[src/rtl/acs_cmp_scheduler_if.sv]
`default_nettype none
// ============================================================================
//  Module      : acs_cmp_scheduler_if
//  Description : Bus bundle for the ACS sequencer.
//                start/pm_in/bm_in : one trellis step request plus old metrics
//                                    and branch metrics
//                cmp_a/cmp_b/cmp_alb : shared external signed comparator
//                busy/done/pm_out/dec_out : status, normalised metrics,
//                                    survivor decisions
//                The slave modport is the sequencer. The master modport is
//                its environment, which also supplies the comparator result.
//  Revision    : 1.0  initial release
// ============================================================================
interface acs_cmp_scheduler_if #(
    parameter int NUM_STATES = 4,
    parameter int PM_W       = 6,
    parameter int BM_W       = 2
);
    logic                         start;
    logic [NUM_STATES*PM_W-1:0]   pm_in;
    logic [2*NUM_STATES*BM_W-1:0] bm_in;
    logic [PM_W-1:0]              cmp_a;
    logic [PM_W-1:0]              cmp_b;
    logic                         cmp_alb;
    logic                         busy;
    logic                         done;
    logic [NUM_STATES*PM_W-1:0]   pm_out;
    logic [NUM_STATES-1:0]        dec_out;

    modport master (
        output start, pm_in, bm_in, cmp_alb,
        input  cmp_a, cmp_b, busy, done, pm_out, dec_out
    );

    modport slave (
        input  start, pm_in, bm_in, cmp_alb,
        output cmp_a, cmp_b, busy, done, pm_out, dec_out
    );
endinterface
`default_nettype wire

[src/rtl/acs_cmp_scheduler.sv]
`default_nettype none
// ============================================================================
//  Module      : acs_cmp_scheduler
//  Description : Add-compare-select sequencer for the Viterbi path-metric
//                unit. One shared signed comparator is used for two jobs.
//                First it runs the ACS for each trellis state, one state per
//                cycle. Then it searches for the minimum new metric, and
//                every metric is normalised by that minimum.
//  Ports       : clk    - clock, rising edge
//                rst_n  - asynchronous active-low reset
//                bus    - acs_cmp_scheduler_if.slave. It carries start,
//                         pm_in and bm_in; the comparator operands and
//                         result; and busy, done, pm_out and dec_out.
//  Revision    : 1.0  initial release
// ============================================================================
module acs_cmp_scheduler #(
    parameter int NUM_STATES = 4,
    parameter int PM_W       = 6,
    parameter int BM_W       = 2
) (
    input  wire logic          clk,
    input  wire logic          rst_n,
    acs_cmp_scheduler_if.slave bus
);
    localparam int              c_IDX_W  = $clog2(NUM_STATES);
    localparam logic [c_IDX_W-1:0] c_LAST = c_IDX_W'(NUM_STATES - 1);
    localparam logic [c_IDX_W-1:0] c_ONE  = c_IDX_W'(1);
    // Largest positive value. Saturating here keeps operands positive for the signed comparator.
    localparam logic [PM_W-1:0] c_PM_MAX = {1'b0, {(PM_W-1){1'b1}}};

    typedef enum logic [1:0] {
        S_IDLE = 2'd0,
        S_ACS  = 2'd1,
        S_MIN  = 2'd2,
        S_NORM = 2'd3
    } state_t;

    state_t                r_state;
    state_t                w_state_nxt;
    logic [c_IDX_W-1:0]    r_idx;
    logic [PM_W-1:0]       r_pm_old [NUM_STATES];
    logic [BM_W-1:0]       r_bm     [2*NUM_STATES];
    logic [PM_W-1:0]       r_new_pm [NUM_STATES];
    logic [NUM_STATES-1:0] r_dec;
    logic [PM_W-1:0]       r_min;
    logic [PM_W-1:0]       r_pm_out [NUM_STATES];
    logic [NUM_STATES-1:0] r_dec_out;
    logic                  r_done;

    logic [c_IDX_W-1:0]    w_p0;
    logic [c_IDX_W-1:0]    w_p1;
    logic [PM_W-1:0]       w_cand0;
    logic [PM_W-1:0]       w_cand1;
    logic [PM_W-1:0]       w_cmp_a;
    logic [PM_W-1:0]       w_cmp_b;

    function automatic logic [PM_W-1:0] sat_add(input logic [PM_W-1:0] pm,
                                                 input logic [BM_W-1:0] bm);
        logic [PM_W:0] sum;
        sum = {1'b0, pm} + {{(PM_W+1-BM_W){1'b0}}, bm};
        return (sum > {1'b0, c_PM_MAX}) ? c_PM_MAX : sum[PM_W-1:0];
    endfunction

    // Predecessors of state s are {s[M-2:0],0} and {s[M-2:0],1}. The shift drops the top bit of idx.
    assign w_p0    = r_idx << 1;
    assign w_p1    = w_p0 | c_ONE;
    assign w_cand0 = sat_add(r_pm_old[w_p0], r_bm[{r_idx, 1'b0}]);
    assign w_cand1 = sat_add(r_pm_old[w_p1], r_bm[{r_idx, 1'b1}]);

    always_ff @(posedge clk or negedge rst_n) begin
        if (!rst_n) r_state <= S_IDLE;
        else        r_state <= w_state_nxt;
    end

    always_comb begin
        w_state_nxt = r_state;
        w_cmp_a     = '0;
        w_cmp_b     = '0;
        case (r_state)
            S_IDLE: if (bus.start) w_state_nxt = S_ACS;
            S_ACS: begin
                w_cmp_a = w_cand1;
                w_cmp_b = w_cand0;
                if (r_idx == c_LAST) w_state_nxt = S_MIN;
            end
            S_MIN: begin
                w_cmp_a = r_new_pm[r_idx];
                w_cmp_b = r_min;
                if (r_idx == c_LAST) w_state_nxt = S_NORM;
            end
            S_NORM:  w_state_nxt = S_IDLE;
            default: w_state_nxt = S_IDLE;
        endcase
    end

    always_ff @(posedge clk or negedge rst_n) begin
        if (!rst_n) begin
            r_idx     <= '0;
            r_dec     <= '0;
            r_min     <= '0;
            r_dec_out <= '0;
            r_done    <= 1'b0;
            for (int i = 0; i < NUM_STATES; i++) begin
                r_pm_old[i] <= '0;
                r_new_pm[i] <= '0;
                r_pm_out[i] <= '0;
            end
            for (int i = 0; i < 2*NUM_STATES; i++) r_bm[i] <= '0;
        end else begin
            r_done <= 1'b0;
            case (r_state)
                S_IDLE: if (bus.start) begin
                    r_idx <= '0;
                    for (int i = 0; i < NUM_STATES; i++)
                        r_pm_old[i] <= bus.pm_in[i*PM_W +: PM_W];
                    for (int i = 0; i < 2*NUM_STATES; i++)
                        r_bm[i] <= bus.bm_in[i*BM_W +: BM_W];
                end
                S_ACS: begin
                    // A tie keeps pred0 because cand1 must be strictly smaller.
                    r_new_pm[r_idx] <= bus.cmp_alb ? w_cand1 : w_cand0;
                    r_dec[r_idx]    <= bus.cmp_alb;
                    if (r_idx == c_LAST) begin
                        r_min <= r_new_pm[0];
                        r_idx <= c_ONE;
                    end else begin
                        r_idx <= r_idx + c_ONE;
                    end
                end
                S_MIN: begin
                    if (bus.cmp_alb) r_min <= r_new_pm[r_idx];
                    r_idx <= r_idx + c_ONE;
                end
                S_NORM: begin
                    for (int i = 0; i < NUM_STATES; i++)
                        r_pm_out[i] <= r_new_pm[i] - r_min;
                    r_dec_out <= r_dec;
                    r_done    <= 1'b1;
                end
                default: ;
            endcase
        end
    end

    generate
        for (genvar s = 0; s < NUM_STATES; s++) begin : g_pack_pm
            assign bus.pm_out[s*PM_W +: PM_W] = r_pm_out[s];
        end
    endgenerate

    assign bus.cmp_a   = w_cmp_a;
    assign bus.cmp_b   = w_cmp_b;
    assign bus.busy    = (r_state != S_IDLE);
    assign bus.done    = r_done;
    assign bus.dec_out = r_dec_out;
endmodule
`default_nettype wire
[src/flat_wrapper.sv]
// flat-port wrapper written by rule: the top's interface ports become plain ports
module acs_cmp_scheduler_flat 
#(
    parameter int NUM_STATES = 4,
    parameter int PM_W       = 6,
    parameter int BM_W       = 2
)
  (clk, rst_n, bus_start, bus_pm_in, bus_bm_in, bus_cmp_alb, bus_cmp_a, bus_cmp_b, bus_busy, bus_done, bus_pm_out, bus_dec_out);
  acs_cmp_scheduler_if #(.NUM_STATES(NUM_STATES), .PM_W(PM_W), .BM_W(BM_W)) bus_i ();
  input  wire logic clk;
  input  wire logic rst_n;
  input wire logic [$bits(bus_i.start)-1:0] bus_start;
  input wire logic [$bits(bus_i.pm_in)-1:0] bus_pm_in;
  input wire logic [$bits(bus_i.bm_in)-1:0] bus_bm_in;
  input wire logic [$bits(bus_i.cmp_alb)-1:0] bus_cmp_alb;
  output wire logic [$bits(bus_i.cmp_a)-1:0] bus_cmp_a;
  output wire logic [$bits(bus_i.cmp_b)-1:0] bus_cmp_b;
  output wire logic [$bits(bus_i.busy)-1:0] bus_busy;
  output wire logic [$bits(bus_i.done)-1:0] bus_done;
  output wire logic [$bits(bus_i.pm_out)-1:0] bus_pm_out;
  output wire logic [$bits(bus_i.dec_out)-1:0] bus_dec_out;
  assign bus_i.start = bus_start;
  assign bus_i.pm_in = bus_pm_in;
  assign bus_i.bm_in = bus_bm_in;
  assign bus_i.cmp_alb = bus_cmp_alb;
  assign bus_cmp_a = bus_i.cmp_a;
  assign bus_cmp_b = bus_i.cmp_b;
  assign bus_busy = bus_i.busy;
  assign bus_done = bus_i.done;
  assign bus_pm_out = bus_i.pm_out;
  assign bus_dec_out = bus_i.dec_out;
  acs_cmp_scheduler #(.NUM_STATES(NUM_STATES), .PM_W(PM_W), .BM_W(BM_W)) u_core (.clk(clk), .rst_n(rst_n), .bus(bus_i));
endmodule
[config.mk]
export PLATFORM = ihp-sg13g2
export DESIGN_NAME = acs_cmp_scheduler_flat
export DESIGN_NICKNAME = d
export VERILOG_FILES = /design/src/rtl/acs_cmp_scheduler_if.sv /design/src/rtl/acs_cmp_scheduler.sv /design/src/flat_wrapper.sv
export SDC_FILE = /design/constraint.sdc
export NUM_CORES = 1
export LEC_CHECK = 0
export ABC_AREA = 1
export BUFFER_PORTS_ARGS = -buffer_cell sg13g2_buf_2
export CAP_MARGIN = 10
export CORE_MARGIN = 24
export CORE_UTILIZATION = 30
export DETAILED_ROUTE_END_ITERATION = 8
export GPL_ROUTABILITY_DRIVEN = 1
export REMOVE_ABC_BUFFERS = 1
export SYNTH_ARGS = -nofsm -noshare
export SYNTH_HDL_FRONTEND = slang
export SYNTH_SLANG_ARGS = --single-unit
export TNS_END_PERCENT = 30
[constraint.sdc]
create_clock -name clk -period 1.67 [get_ports clk]
set_clock_uncertainty 0.1 [all_clocks]
set_input_delay 0.334 -clock clk [delete_from_list [all_inputs] [get_ports clk]]
set_output_delay 0.334 -clock clk [all_outputs]
set_load 0.01 [all_outputs]
==> results by stage, run 1 <==
Placed design:
- The count of buffers added on input and output ports is 84.
- In this run the cell area measured after placement is 0.01095 mm².
- The routability congestion estimate is 0.5268.
- The detailed-placement wirelength estimate is 16550 µm.

Synthesis:
- Each instance of the synthesized netlist takes up on average 16.96 µm².
- Among all flip-flop cells after synthesis, the most frequent one is sg13g2_dfrbpq_1.
- The number of standard cells after synthesis is 575.
- The netlist area before placement is 0.009752 mm².
- The count of different cell masters after synthesis is 26.
- After synthesis, flip-flops and latches occupy 51.74% of the total area.
- The number of flip-flops and latches in the synthesized netlist is 103.
- For this run, the number of Yosys warnings is 1.

Timing:
- The max-fanout violation count came to 1.
- The number of hold violations in the final report was 0.
- Once routing completed, OpenROAD measured the worst setup slack at -0.3586 ns.
- The maximum achievable frequency is 492.9 MHz.
- The minimum period implied by the final worst setup slack is 2.029 ns.
- Dividing the final minimum period by the clock period gives 121.5%.
- The actual transition at the worst max-transition pin is 0.2315 ns.
- Measured against its own limit, the worst slew margin works out to 90.77%.
- The tightest hold margin is 0.1224 ns.
- The count of pins over their slew limit is 0.
- Setup repair after global routing could not meet its margin everywhere.
- The number of setup violations in the final report is 21.

Final layout:
- The finished layout cell area is 0.01198 mm².
- The final layout contains 804 nets.
- After filler insertion, the fill cell instance count of the layout stands at 2046.
- The relative area change from synthesis to final layout is 22.79%.
- The number of antenna diodes in the final layout is 0.
- Of the cells placed in the final design, the portion with a size suffix greater than 1 is 20.21%.

Worst hold path:
- The worst min-delay path class is in -> reg.

Clock network:
- The later-pin clock latency in the skew report is 0.30 ns.
- The master cell of the clock root buffer is sg13g2_buf_8.
- Clock tree synthesis inserted a total of 17 buffers.
- The deepest level of the CTS H-tree is 4.
- After clock tree synthesis, the flow added hold-fix buffers numbering 0.
- The clock-pin slew reported for the worst setup and hold paths after clock tree synthesis is 0.03 ns.
- Clock tree synthesis found a total of 103 sinks.
- TritonCTS built the clock tree.
- The largest buffer count on any clock path is 2.

Global route:
- The first global-routing pass estimated 31460 µm of wire.
- The initial antenna violation count came to 0.
- Entering global routing, the biggest net connects 17 pins.
- The total routing resource utilization after global routing is 5.416%.
- The total overflow left after global routing is 0.
- The via count of the first global-routing pass is 4701.

Detailed routing:
- In the routed design, unresolved DRC markers number 0.
- The detailed router finished its first iteration with 161 violations.
- The total length of routed wires is 20550 µm.
- Once detail routing completed, the nets flagged for antenna violations numbered 0.
- Dividing the detail-routed wire length by the instance count gives 26.79 µm.
- The routed via count divided by cell count is 5.707.
- The total number of vias is 4377.
- The first-pass detailed-route iteration total is 4.

Worst setup path:
- The endpoint kind of the worst setup timing path is an output pin.
- The worst setup path is of the reg -> out kind.
- Data on the critical path arrives at its endpoint at 1.59 ns.
- The critical path launch point type is a flip-flop.
- The worst endpoint required time is 1.24 ns.
- The critical-path maximum fanout is 8.

Die:
- The design received a total of 0 well taps at floorplan.
- The effective utilization at floorplan is 30.50%.
- Row generation in the floorplan step produced 47 rows.
- In this run the standard cell core region covers 0.03198 mm².
- The die covers 0.05212 mm².
- The I/O pin total is 86.
- In this run the vertical extent of the chip is 228.3 µm.
- The die outline width is 228.3 µm.

Run status:
- The flow ran to the end, but the final reports show violations.
- The final reports fail on max-fanout violations, negative setup slack.

Run:
- Max-cap violations in this run came to 0.
[area by class of cell]
class	instances	area, µm²	share of cell area (%)
Clock buffer	17	749.3	6.258
Timing Repair Buffer	192	1662	13.88
Tie cell	1	7.258	0.06061
Multi-Input combinational cell	411	4255	35.53
Inverter	34	203.2	1.697
Clock inverter	9	48.99	0.4091
Sequential cell	103	5049	42.17
[cell usage after synthesis (2+ instances only)]
master / number / area share [%]
sg13g2_o21ai_1: 26 / 2.4
sg13g2_nor2_1: 51 / 3.8
sg13g2_a22oi_1: 15 / 1.7
sg13g2_a21oi_1: 56 / 5.2
sg13g2_inv_1: 32 / 1.8
sg13g2_buf_16: 2 / 0.93
sg13g2_xnor2_1: 34 / 5.1
sg13g2_nand2b_1: 13 / 1.2
sg13g2_nand3_1: 35 / 3.3
sg13g2_nand3b_1: 3 / 0.39
sg13g2_buf_8: 2 / 0.48
sg13g2_xor2_1: 3 / 0.45
sg13g2_mux2_1: 45 / 8.4
sg13g2_buf_2: 3 / 0.28
sg13g2_buf_1: 19 / 1.4
sg13g2_dfrbpq_1: 103 / 52
sg13g2_nor2b_1: 7 / 0.65
sg13g2_nand2_1: 93 / 6.9
sg13g2_nor2_2: 10 / 1.1
sg13g2_nand2_2: 9 / 1.0
sg13g2_a21oi_2: 2 / 0.30
sg13g2_a21o_1: 8 / 1.0
[kinds of logic after synthesis]
logic type | count (synthesis) | share of synthesized area [%]
flip-flops | 103 | 51.74
other | 1 | 0.07442
AO/OA/AOI/OAI | 107 | 10.64
multiplexers | 45 | 8.373
XOR/XNOR | 37 | 5.507
buffers and inverters | 60 | 5.191
AND/OR/NAND/NOR | 222 | 18.48
[placed cells by master, fill, tap and decap left out]
cell	instances
sg13g2_mux2_1	45
sg13g2_nor2b_2	1
sg13g2_nand2b_1	12
sg13g2_nand2b_2	1
sg13g2_inv_8	1
sg13g2_nor2_1	48
sg13g2_nand3_1	35
sg13g2_buf_2	90
sg13g2_buf_16	16
sg13g2_a21oi_1	53
sg13g2_buf_4	1
sg13g2_a21oi_2	5
sg13g2_buf_8	7
sg13g2_o21ai_1	26
sg13g2_nand3b_1	3
sg13g2_nor2_2	13
sg13g2_a22oi_1	15
sg13g2_inv_1	41
sg13g2_dfrbpq_2	2
sg13g2_tielo	1
sg13g2_nand2_2	17
sg13g2_dfrbpq_1	101
sg13g2_buf_1	95
sg13g2_xor2_1	3
sg13g2_nor2b_1	7
sg13g2_inv_4	1
sg13g2_xnor2_1	34
sg13g2_a21o_1	8
sg13g2_nand2_1	85
[registers in the layout (all words and copies together) (netlist names)]
name	flops
u_core.bus.dec_out	4
u_core.r_bm	16
u_core.r_idx	2
u_core.r_pm_old	24
u_core.r_min	6
u_core.r_state	2
u_core.bus.done	1
u_core.r_new_pm	20
u_core.r_dec	4
u_core.bus.pm_out	24
[final timing paths]
check                                                       start                                end  slack (ns)  depth (start not counted)
max in group asynchronous                                   rst_n  u_core.bus.dec_out[0]$_DFFE_PN0P_        0.82                          3
worst max-delay path                  u_core.r_idx[0]$_DFFE_PN0P_                       bus_cmp_b[1]       -0.36                         15
worst min register to register  u_core.bus.pm_out[17]$_DFFE_PN0P_  u_core.bus.pm_out[17]$_DFFE_PN0P_        0.19                          2
worst min-delay path                                bus_pm_in[11]    u_core.r_pm_old[17]$_DFFE_PN0P_        0.12                          2
worst max register to register        u_core.r_idx[0]$_DFFE_PN0P_     u_core.r_new_pm[7]$_DFFE_PN0P_       -0.02                         16
min in group asynchronous                                   rst_n      u_core.r_state[1]$_DFFE_PN0P_        0.22                          1
[layer usage]
metal	vias to the layer above	track usage (%)	wire, µm
Metal2	1961	11.90	9962
Metal1	2364	-	-
Metal3	52	9.914	10250
Metal4	0	0	331
Metal5	-	0	0
[repair_timing]
action,in CTS,in global routing
setup endpoints to repair,19,27
pin swaps,12,7
resized for setup,17,8
setup buffers,11,4
[worst max-delay path: stages (launching register included)]
cell and delay, ns:
sg13g2_dfrbpq_2 0.19, sg13g2_buf_8 0.09, sg13g2_inv_8 0.04, sg13g2_buf_8 0.07
sg13g2_nand2b_1 0.04, sg13g2_o21ai_1 0.08, sg13g2_nor2_2 0.08, sg13g2_a21oi_2 0.08
sg13g2_nor2_2 0.08, sg13g2_nand2_2 0.06, sg13g2_nand2_2 0.03, sg13g2_nand2_2 0.09
sg13g2_buf_2 0.10, sg13g2_a21o_1 0.11, sg13g2_o21ai_1 0.04, sg13g2_buf_2 0.12
[stage by stage]
step / std cells / setup TNS [ns] / utilization (%) / setup slack (ns)
2_1_floorplan: 549 / -2.267 / - / -0.1621
3_3_place_gp: 727 / -0.1300 / 34.25 / -0.03273
3_5_place_dp: 727 / -0.5360 / 34.25 / -0.1062
4_1_cts: 763 / -3.468 / 37.21 / -0.3714
5_1_grt: 767 / -7.223 / 37.45 / -0.5172
6_report: 767 / -3.300 / 37.45 / -0.3586
Power of run 1 is not shown: default switching activity piles up to over one toggle a cycle in this logic, so the estimate is an artifact.
==> run 2, diff against run 1 <==
Settings changed: CORE_ASPECT_RATIO from default to 0.7, PLACE_DENSITY_LB_ADDON from default to 0.12.
==> run 2 against run 1 <==
The run still ends with max-fanout violations, negative setup slack unresolved. Maximum frequency is 0.51% lower. Final cell count is 0.65% higher. Sequential share of layout area decreased by 0.21 points.
==> results by stage, run 2 (synthesized netlist as in run 1, its figures left out) <==
Clock network:
- The largest buffer count on any clock path is 2.
- TritonCTS built the clock tree.
- The clock-pin slew reported for the worst setup and hold paths after clock tree synthesis is 0.03 ns.
- The number of clock buffers inserted by TritonCTS is 17.
- The master cell of the clock root buffer is sg13g2_buf_8.
- The count of clock tree sinks is 103.
- Clock latency on the worst-skew pair, taken at its later pin, is 0.30 ns.
- The number of hold buffers added after CTS was 0.
- The H-tree generated during clock tree synthesis spans 4 levels.

Die:
- The height of the chip is 198.9 µm.
- The die covers 0.05240 mm².
- The number of rows in the core area is 39.
- The core region area is 0.03170 mm².
- 86 I/O pins were placed.
- Once the floorplan was initialized, standard cells occupied 30.76% of the core.
- The tap cell instance count is 0.
- The die is 263.5 µm wide.

Detailed routing:
- The routed via count divided by cell count is 5.630.
- The first-pass detailed-route iteration total is 4.
- The routed design uses 11270 µm of Metal3 wire.
- For this block, the routed nets add up to 22570 µm of wire.
- The average wire per cell in the routed design is 29.24 µm.
- The count of nets left with antenna violations once routing finished came out at 0.
- The violation count after the first detailed-route iteration is 123.
- The total DRC errors in the routed layout is 0.
- The routed layout has 4346 vias.
- The routed design uses 129 µm of Metal4 wire.
- After detailed routing, the wire length on Metal2 is 11100 µm.

Worst setup path:
- The worst setup path is of the reg -> out kind.
- STA puts the critical path data required time at 1.24 ns.
- The endpoint kind of the worst setup timing path is an output pin.
- In this run the worst path has a maximum fanout of 7.
- Data arrives at the worst endpoint at 1.61 ns.
- The worst setup path is launched from a flip-flop.

Global route:
- The via count of the first global-routing pass was 4803.
- The initial antenna violation count is 0.
- The first-pass GRT wire length is 34450 µm.
- Entering global routing, the biggest net connects 17 pins.
- Global routing used 5.886% of the available tracks.
- The residual overflow from global routing is 0.

Timing:
- The final worst-path cycle share is 122.1%.
- The actual transition at the worst max-transition pin is 0.2851 ns.
- Setup violations remaining at the end of the flow were counted as 10.
- The minimum period implied by the final worst setup slack is 2.039 ns.
- The number of hold violations in the final report is 0.
- The max-fanout violation count is 1.
- In the post-route analysis, the smallest setup slack over all paths is -0.3690 ns.
- The count of pins over their slew limit was 0.
- The maximum achievable frequency is 490.4 MHz.
- The tightest hold margin is 0.1182 ns.
- Setup repair after global routing could not meet its margin everywhere.
- The relative slew slack is 88.63%.

Final layout:
- The net count of the finished layout is 809.
- Leaving out fill and tap cells, the most frequent cell in the layout is sg13g2_dfrbpq_1.
- In the layout the commonest cells are sg13g2_dfrbpq_1, sg13g2_buf_2, sg13g2_buf_1, sg13g2_nand2_1, sg13g2_a21oi_1.
- The relative area change from synthesis to final layout is 23.37%.
- The fraction of final layout cells sized beyond drive strength 1 is 20.98%.
- The antenna diode count is 0.

Placed design:
- At the end of routability-driven placement, the weighted congestion stood at 0.4982.
- The number of port buffers is 84.
- The setup slack at placement is -0.1158 ns.
- The HPWL after detailed placement is 18400 µm.

Run status:
- The run finished, with violations left.
- The final reports fail on max-fanout violations, negative setup slack.

Worst hold path:
- The worst hold path belongs to the class in -> reg.

Run:
- The number of max-cap violations is 0.
[run 2: layout make-up]
type,count,area [µm²]
fillers,2049,19670
flip-flops and latches,103,5048
multi-input cells,411,4260
repair buffers,197,1715
clock buffers,17,749.3
inverters,34,203.2
clock inverters,9,48.99
tie cells,1,7.258
[run 2: per-stage QoR]
| step | setup TNS, ns | instance area (µm²) | utilization [%] | std cells |
|---|---|---|---|---|
| after floorplan | -2.267 | 9449 | - | 549 |
| after global placement | -0.5097 | 11080 | 34.95 | 738 |
| after detailed placement | -0.7232 | 11080 | 34.95 | 738 |
| after CTS | -3.956 | 11970 | 37.77 | 769 |
| after global routing | -7.158 | 12030 | 37.95 | 772 |
| final | -3.385 | 12030 | 37.95 | 772 |
[run 2: worst paths after layout]
check | start | to | slack [ns] | depth (start not counted)
worst max-delay path | u_core.r_idx[0]$_DFFE_PN0P_ | bus_cmp_b[1] | -0.37 | 14
worst min-delay path | bus_pm_in[19] | u_core.r_pm_old[1]$_DFFE_PN0P_ | 0.12 | 3
worst max register to register | u_core.r_idx[0]$_DFFE_PN0P_ | u_core.r_new_pm[15]$_DFFE_PN0P_ | 0 | 16
worst min register to register | u_core.r_min[5]$_DFFE_PN0P_ | u_core.r_min[5]$_DFFE_PN0P_ | 0.19 | 2
max in group asynchronous | rst_n | u_core.r_new_pm[20]$_DFFE_PN0P_ | 0.78 | 3
min in group asynchronous | rst_n | u_core.bus.pm_out[11]$_DFFE_PN0P_ | 0.18 | 1
[run 2: layer usage]
layer,GRT usage [%],share of wire [%],vias to the layer above
Metal1,-,-,2378
Metal2,12.77,49,1934
Metal3,10.92,50,30
Metal4,0,0.57,4
Metal5,0,0.31,-
[run 2: worst max-delay path, stage by stage, from the launching register on]
cell and delay (ns):
sg13g2_dfrbpq_1 0.18, sg13g2_buf_8 0.09, sg13g2_nor2_2 0.09, sg13g2_nand2_2 0.07, sg13g2_nand2_2 0.04, sg13g2_nor2_2 0.04
sg13g2_nor2_2 0.07, sg13g2_a21oi_2 0.08, sg13g2_nor2_2 0.10, sg13g2_nand2_2 0.06, sg13g2_nand2_2 0.04, sg13g2_nand2_2 0.13
sg13g2_a21o_1 0.16, sg13g2_o21ai_1 0.04, sg13g2_buf_2 0.11
[run 2: what timing repair did]
| item | CTS | global route |
|---|---|---|
| endpoints found under the hold margin | 0 | 0 |
| pin swaps | 6 | 5 |
| endpoints found under the setup margin | 21 | 32 |
| gates resized for setup | 12 | 9 |
| setup buffers | 5 | 4 |
Power of run 2 is left out for the same reason.
==> run 3, diff against run 2 <==
Settings changed: RECOVER_POWER from default to 100.
==> run 3 against run 2 <==
The flow still finishes with violations (max-fanout violations, negative setup slack). Sequential cell count stayed put. Global-route usage stayed put. First-iteration DRC count is 7.3% lower. Maximum frequency is 0.13% higher. Wire length is 0.30% lower. Hold slack worse by 0.00098 ns. Sequential share of layout area increased by 0.34 points. Count of clock-buffer cells in the layout unchanged. Via count about the same. Non-clock buffer count unchanged. Largest cell class unchanged. Highest routed layer unchanged.
==> results by stage, run 3 (synthesized netlist as in run 1, its figures left out) <==
Final layout:
- From synthesis to final layout, the design area changed by 22.38%.
- The top cell types in the final layout, fill and taps aside, are sg13g2_buf_1, sg13g2_dfrbpq_1, sg13g2_nand2_1, sg13g2_buf_2.
- Fill cells in the final layout number 2063.
- The antenna diode count is 0.
- The fraction of final layout cells sized beyond drive strength 1 is 15.41%.
- The number of nets in the final layout is 809.
- Leaving out fill and tap cells, the most frequent cell in the layout is sg13g2_buf_1.
- The finished layout cell area is 0.01194 mm².

Clock network:
- The count of clock tree sinks is 103.
- The clock-pin slew reported for the worst setup and hold paths after clock tree synthesis is 0.03 ns.
- The number of clock buffers inserted by TritonCTS is 17.
- The later-pin clock latency in the skew report is 0.30 ns.
- In this run the number of H-tree levels came out at 4.
- The tree is rooted in a sg13g2_buf_8.
- The largest buffer count on any clock path is 2.
- TritonCTS built the clock tree.

Worst setup path:
- Walking the worst path, the cells encountered are buf_8 > nor2_2 > nand2_2 > nand2_2 > nor2_2 > nor2_2 > a21oi_2 > nor2_2 > nand2_2 > nand2_2 > nand2_2 > a21o_1 > o21ai_1 > buf_2.
- In this run the register-to-register setup slack is 0 ns.
- The capture point of the worst reg-to-reg path is u_core.r_new_pm[15]$_DFFE_PN0P_.
- The worst reg2reg path startpoint is u_core.r_idx[0]$_DFFE_PN0P_.
- Of all nets on the critical path, the largest fanout is 7.
- The type of the setup path with the least slack is reg -> out.
- For the worst flop-to-flop path, the logic depth is 16.
- The delay of the slowest cell on the worst path is 0.18 ns.
- The highest-delay cell along the critical path is sg13g2_dfrbpq_1.
- The kind of cell with the highest combined delay along the critical path is simple AND/OR/NAND/NOR gates.
- The worst endpoint required time is 1.24 ns.
- Counting stages on the worst path, the most repeated cell is sg13g2_nand2_2.
- STA classifies the critical path endpoint as an output pin.
- The worst setup path is launched from a flip-flop.
- The worst path arrival time is 1.60 ns.
- The total buffers and inverters traversed by the critical path is 2.

Global route:
- The via count of the first global-routing pass came to 4803.
- The maximum number of pins on one net before global-route repair is 17.
- The initial antenna violation count is 0.
- The first global-routing pass estimated 34450 µm of wire.
- In the global route stage, overall resource usage came out at 5.886%.
- Global routing finished with a remaining overflow of 0.

Worst hold path:
- Counting instances, the worst hold path has a depth of 3.
- The startpoint identified for the worst hold timing path is bus_pm_in[19].
- The capture endpoint of the worst hold path is u_core.r_pm_old[1]$_DFFE_PN0P_.
- The worst min-delay path class is in -> reg.

Detailed routing:
- For this block, the initial DRC count from the detailed router was 114.
- In the routed design, unresolved DRC markers number 0.
- Dividing the detail-routed wire length by the instance count gives 29.15 µm.
- The first TritonRoute pass finished after 4 iterations.
- The total length of routed wires is 22500 µm.
- In this run the remaining antenna-violating nets after routing total 0.
- The detailed router placed 4348 vias in this run.
- The routed via count divided by cell count is 5.632.

Placed design:
- Once placement finished, the instance area stood at 0.01108 mm².
- The detailed-placement wirelength estimate is 18400 µm.
- At the end of routability-driven placement, the weighted congestion stood at 0.4982.
- In this run the tool buffered the top-level ports with 84 buffer cells.

Die:
- The I/O pin total is 86.
- The height of the chip is 198.9 µm.
- The total area inside the core boundary comes to 0.03170 mm².
- The die is 263.5 µm wide.
- The effective utilization at floorplan is 30.76%.
- The die outline area is 0.05240 mm².
- The number of rows in the core area is 39.
- The tap cell instance count is 0.

Timing:
- The number of setup violations in the final report is 11.
- The minimum period implied by the final worst setup slack is 2.036 ns.
- The smallest setup slack after layout is -0.3664 ns.
- The max-fanout violation count is 1.
- Setup repair after global routing could not meet its margin everywhere.
- For the pin with the worst max-slew slack, the measured transition is 0.2903 ns.
- The number of hold violations in the final report came to 0.
- In this run the tightest slew margin relative to its limit is 88.42%.
- Dividing the final minimum period by the clock period gives 121.9%.
- The count of pins over their slew limit is 0.
- The maximum achievable frequency is 491.1 MHz.

Run status:
- The run finished, with violations left.
- The final reports fail on max-fanout violations, negative setup slack.

Run:
- The number of max-cap violations is 0.
[run 3: per-stage QoR]
| stage | util (%) | worst slack (ns) | std cells | hold WS (ns) | setup TNS, ns |
|---|---|---|---|---|---|
| global placement | 34.95 | -0.09625 | 738 | 0.1741 | -0.5097 |
| global route | 37.65 | -0.5105 | 772 | 0.09344 | -7.180 |
| floorplan | - | -0.1621 | 549 | 0.1676 | -2.267 |
| detailed placement | 34.95 | -0.1158 | 738 | 0.1808 | -0.7232 |
| finish | 37.65 | -0.3664 | 772 | 0.1172 | -3.396 |
| CTS | 37.77 | -0.4113 | 769 | 0.09779 | -3.956 |
[run 3: layer usage]
layer   GRT usage, %  vias to the layer above  routed length (µm)
Metal4             0                        3                 111
Metal2         12.77                     1940               11060
Metal5             0                        -                  70
Metal3         10.92                       25               11260
Metal1             -                     2380                   -
[run 3: worst max path at each step]
stage	start	end	slack [ns]	cells past startpoint
global placement	u_core.r_idx[0]$_DFFE_PN0P_	bus_cmp_a[0]	-0.1	13
finish	u_core.r_idx[0]$_DFFE_PN0P_	bus_cmp_b[1]	-0.37	14
CTS	u_core.r_idx[0]$_DFFE_PN0P_	bus_cmp_b[3]	-0.41	14
global route	u_core.r_idx[0]$_DFFE_PN0P_	bus_cmp_a[0]	-0.51	13
detailed placement	u_core.r_idx[0]$_DFFE_PN0P_	bus_cmp_a[0]	-0.12	12
floorplan	u_core.r_idx[0]$_DFFE_PN0P_	bus_cmp_b[0]	-0.16	13
[run 3: repair_timing]
item,in CTS,in global routing
gates resized for setup,12,9
setup endpoints to repair,21,32
pin swaps,6,5
setup buffers,5,4
hold buffers,0,0
[run 3: cell type report]
cell class / count / area, µm² / area share (%)
inverter: 34 / 203.2 / 1.703
multi-input combinational: 411 / 4248 / 35.59
clock buffer: 17 / 749.3 / 6.279
clock inverter: 9 / 48.99 / 0.4105
sequential: 103 / 5048 / 42.29
tie: 1 / 7.258 / 0.06081
timing repair buffer: 197 / 1631 / 13.67
[run 3: worst reg2reg max path: cells and delay by family, from the launching register on]
kind                   cells  stage delay [ns]
AOI/OAI and AO/OA          1             0.12
buffers and inverters      4             0.36
DFF                        1             0.19
and+or+nand+nor           11             0.81
Power of run 3 is left out for the same reason.
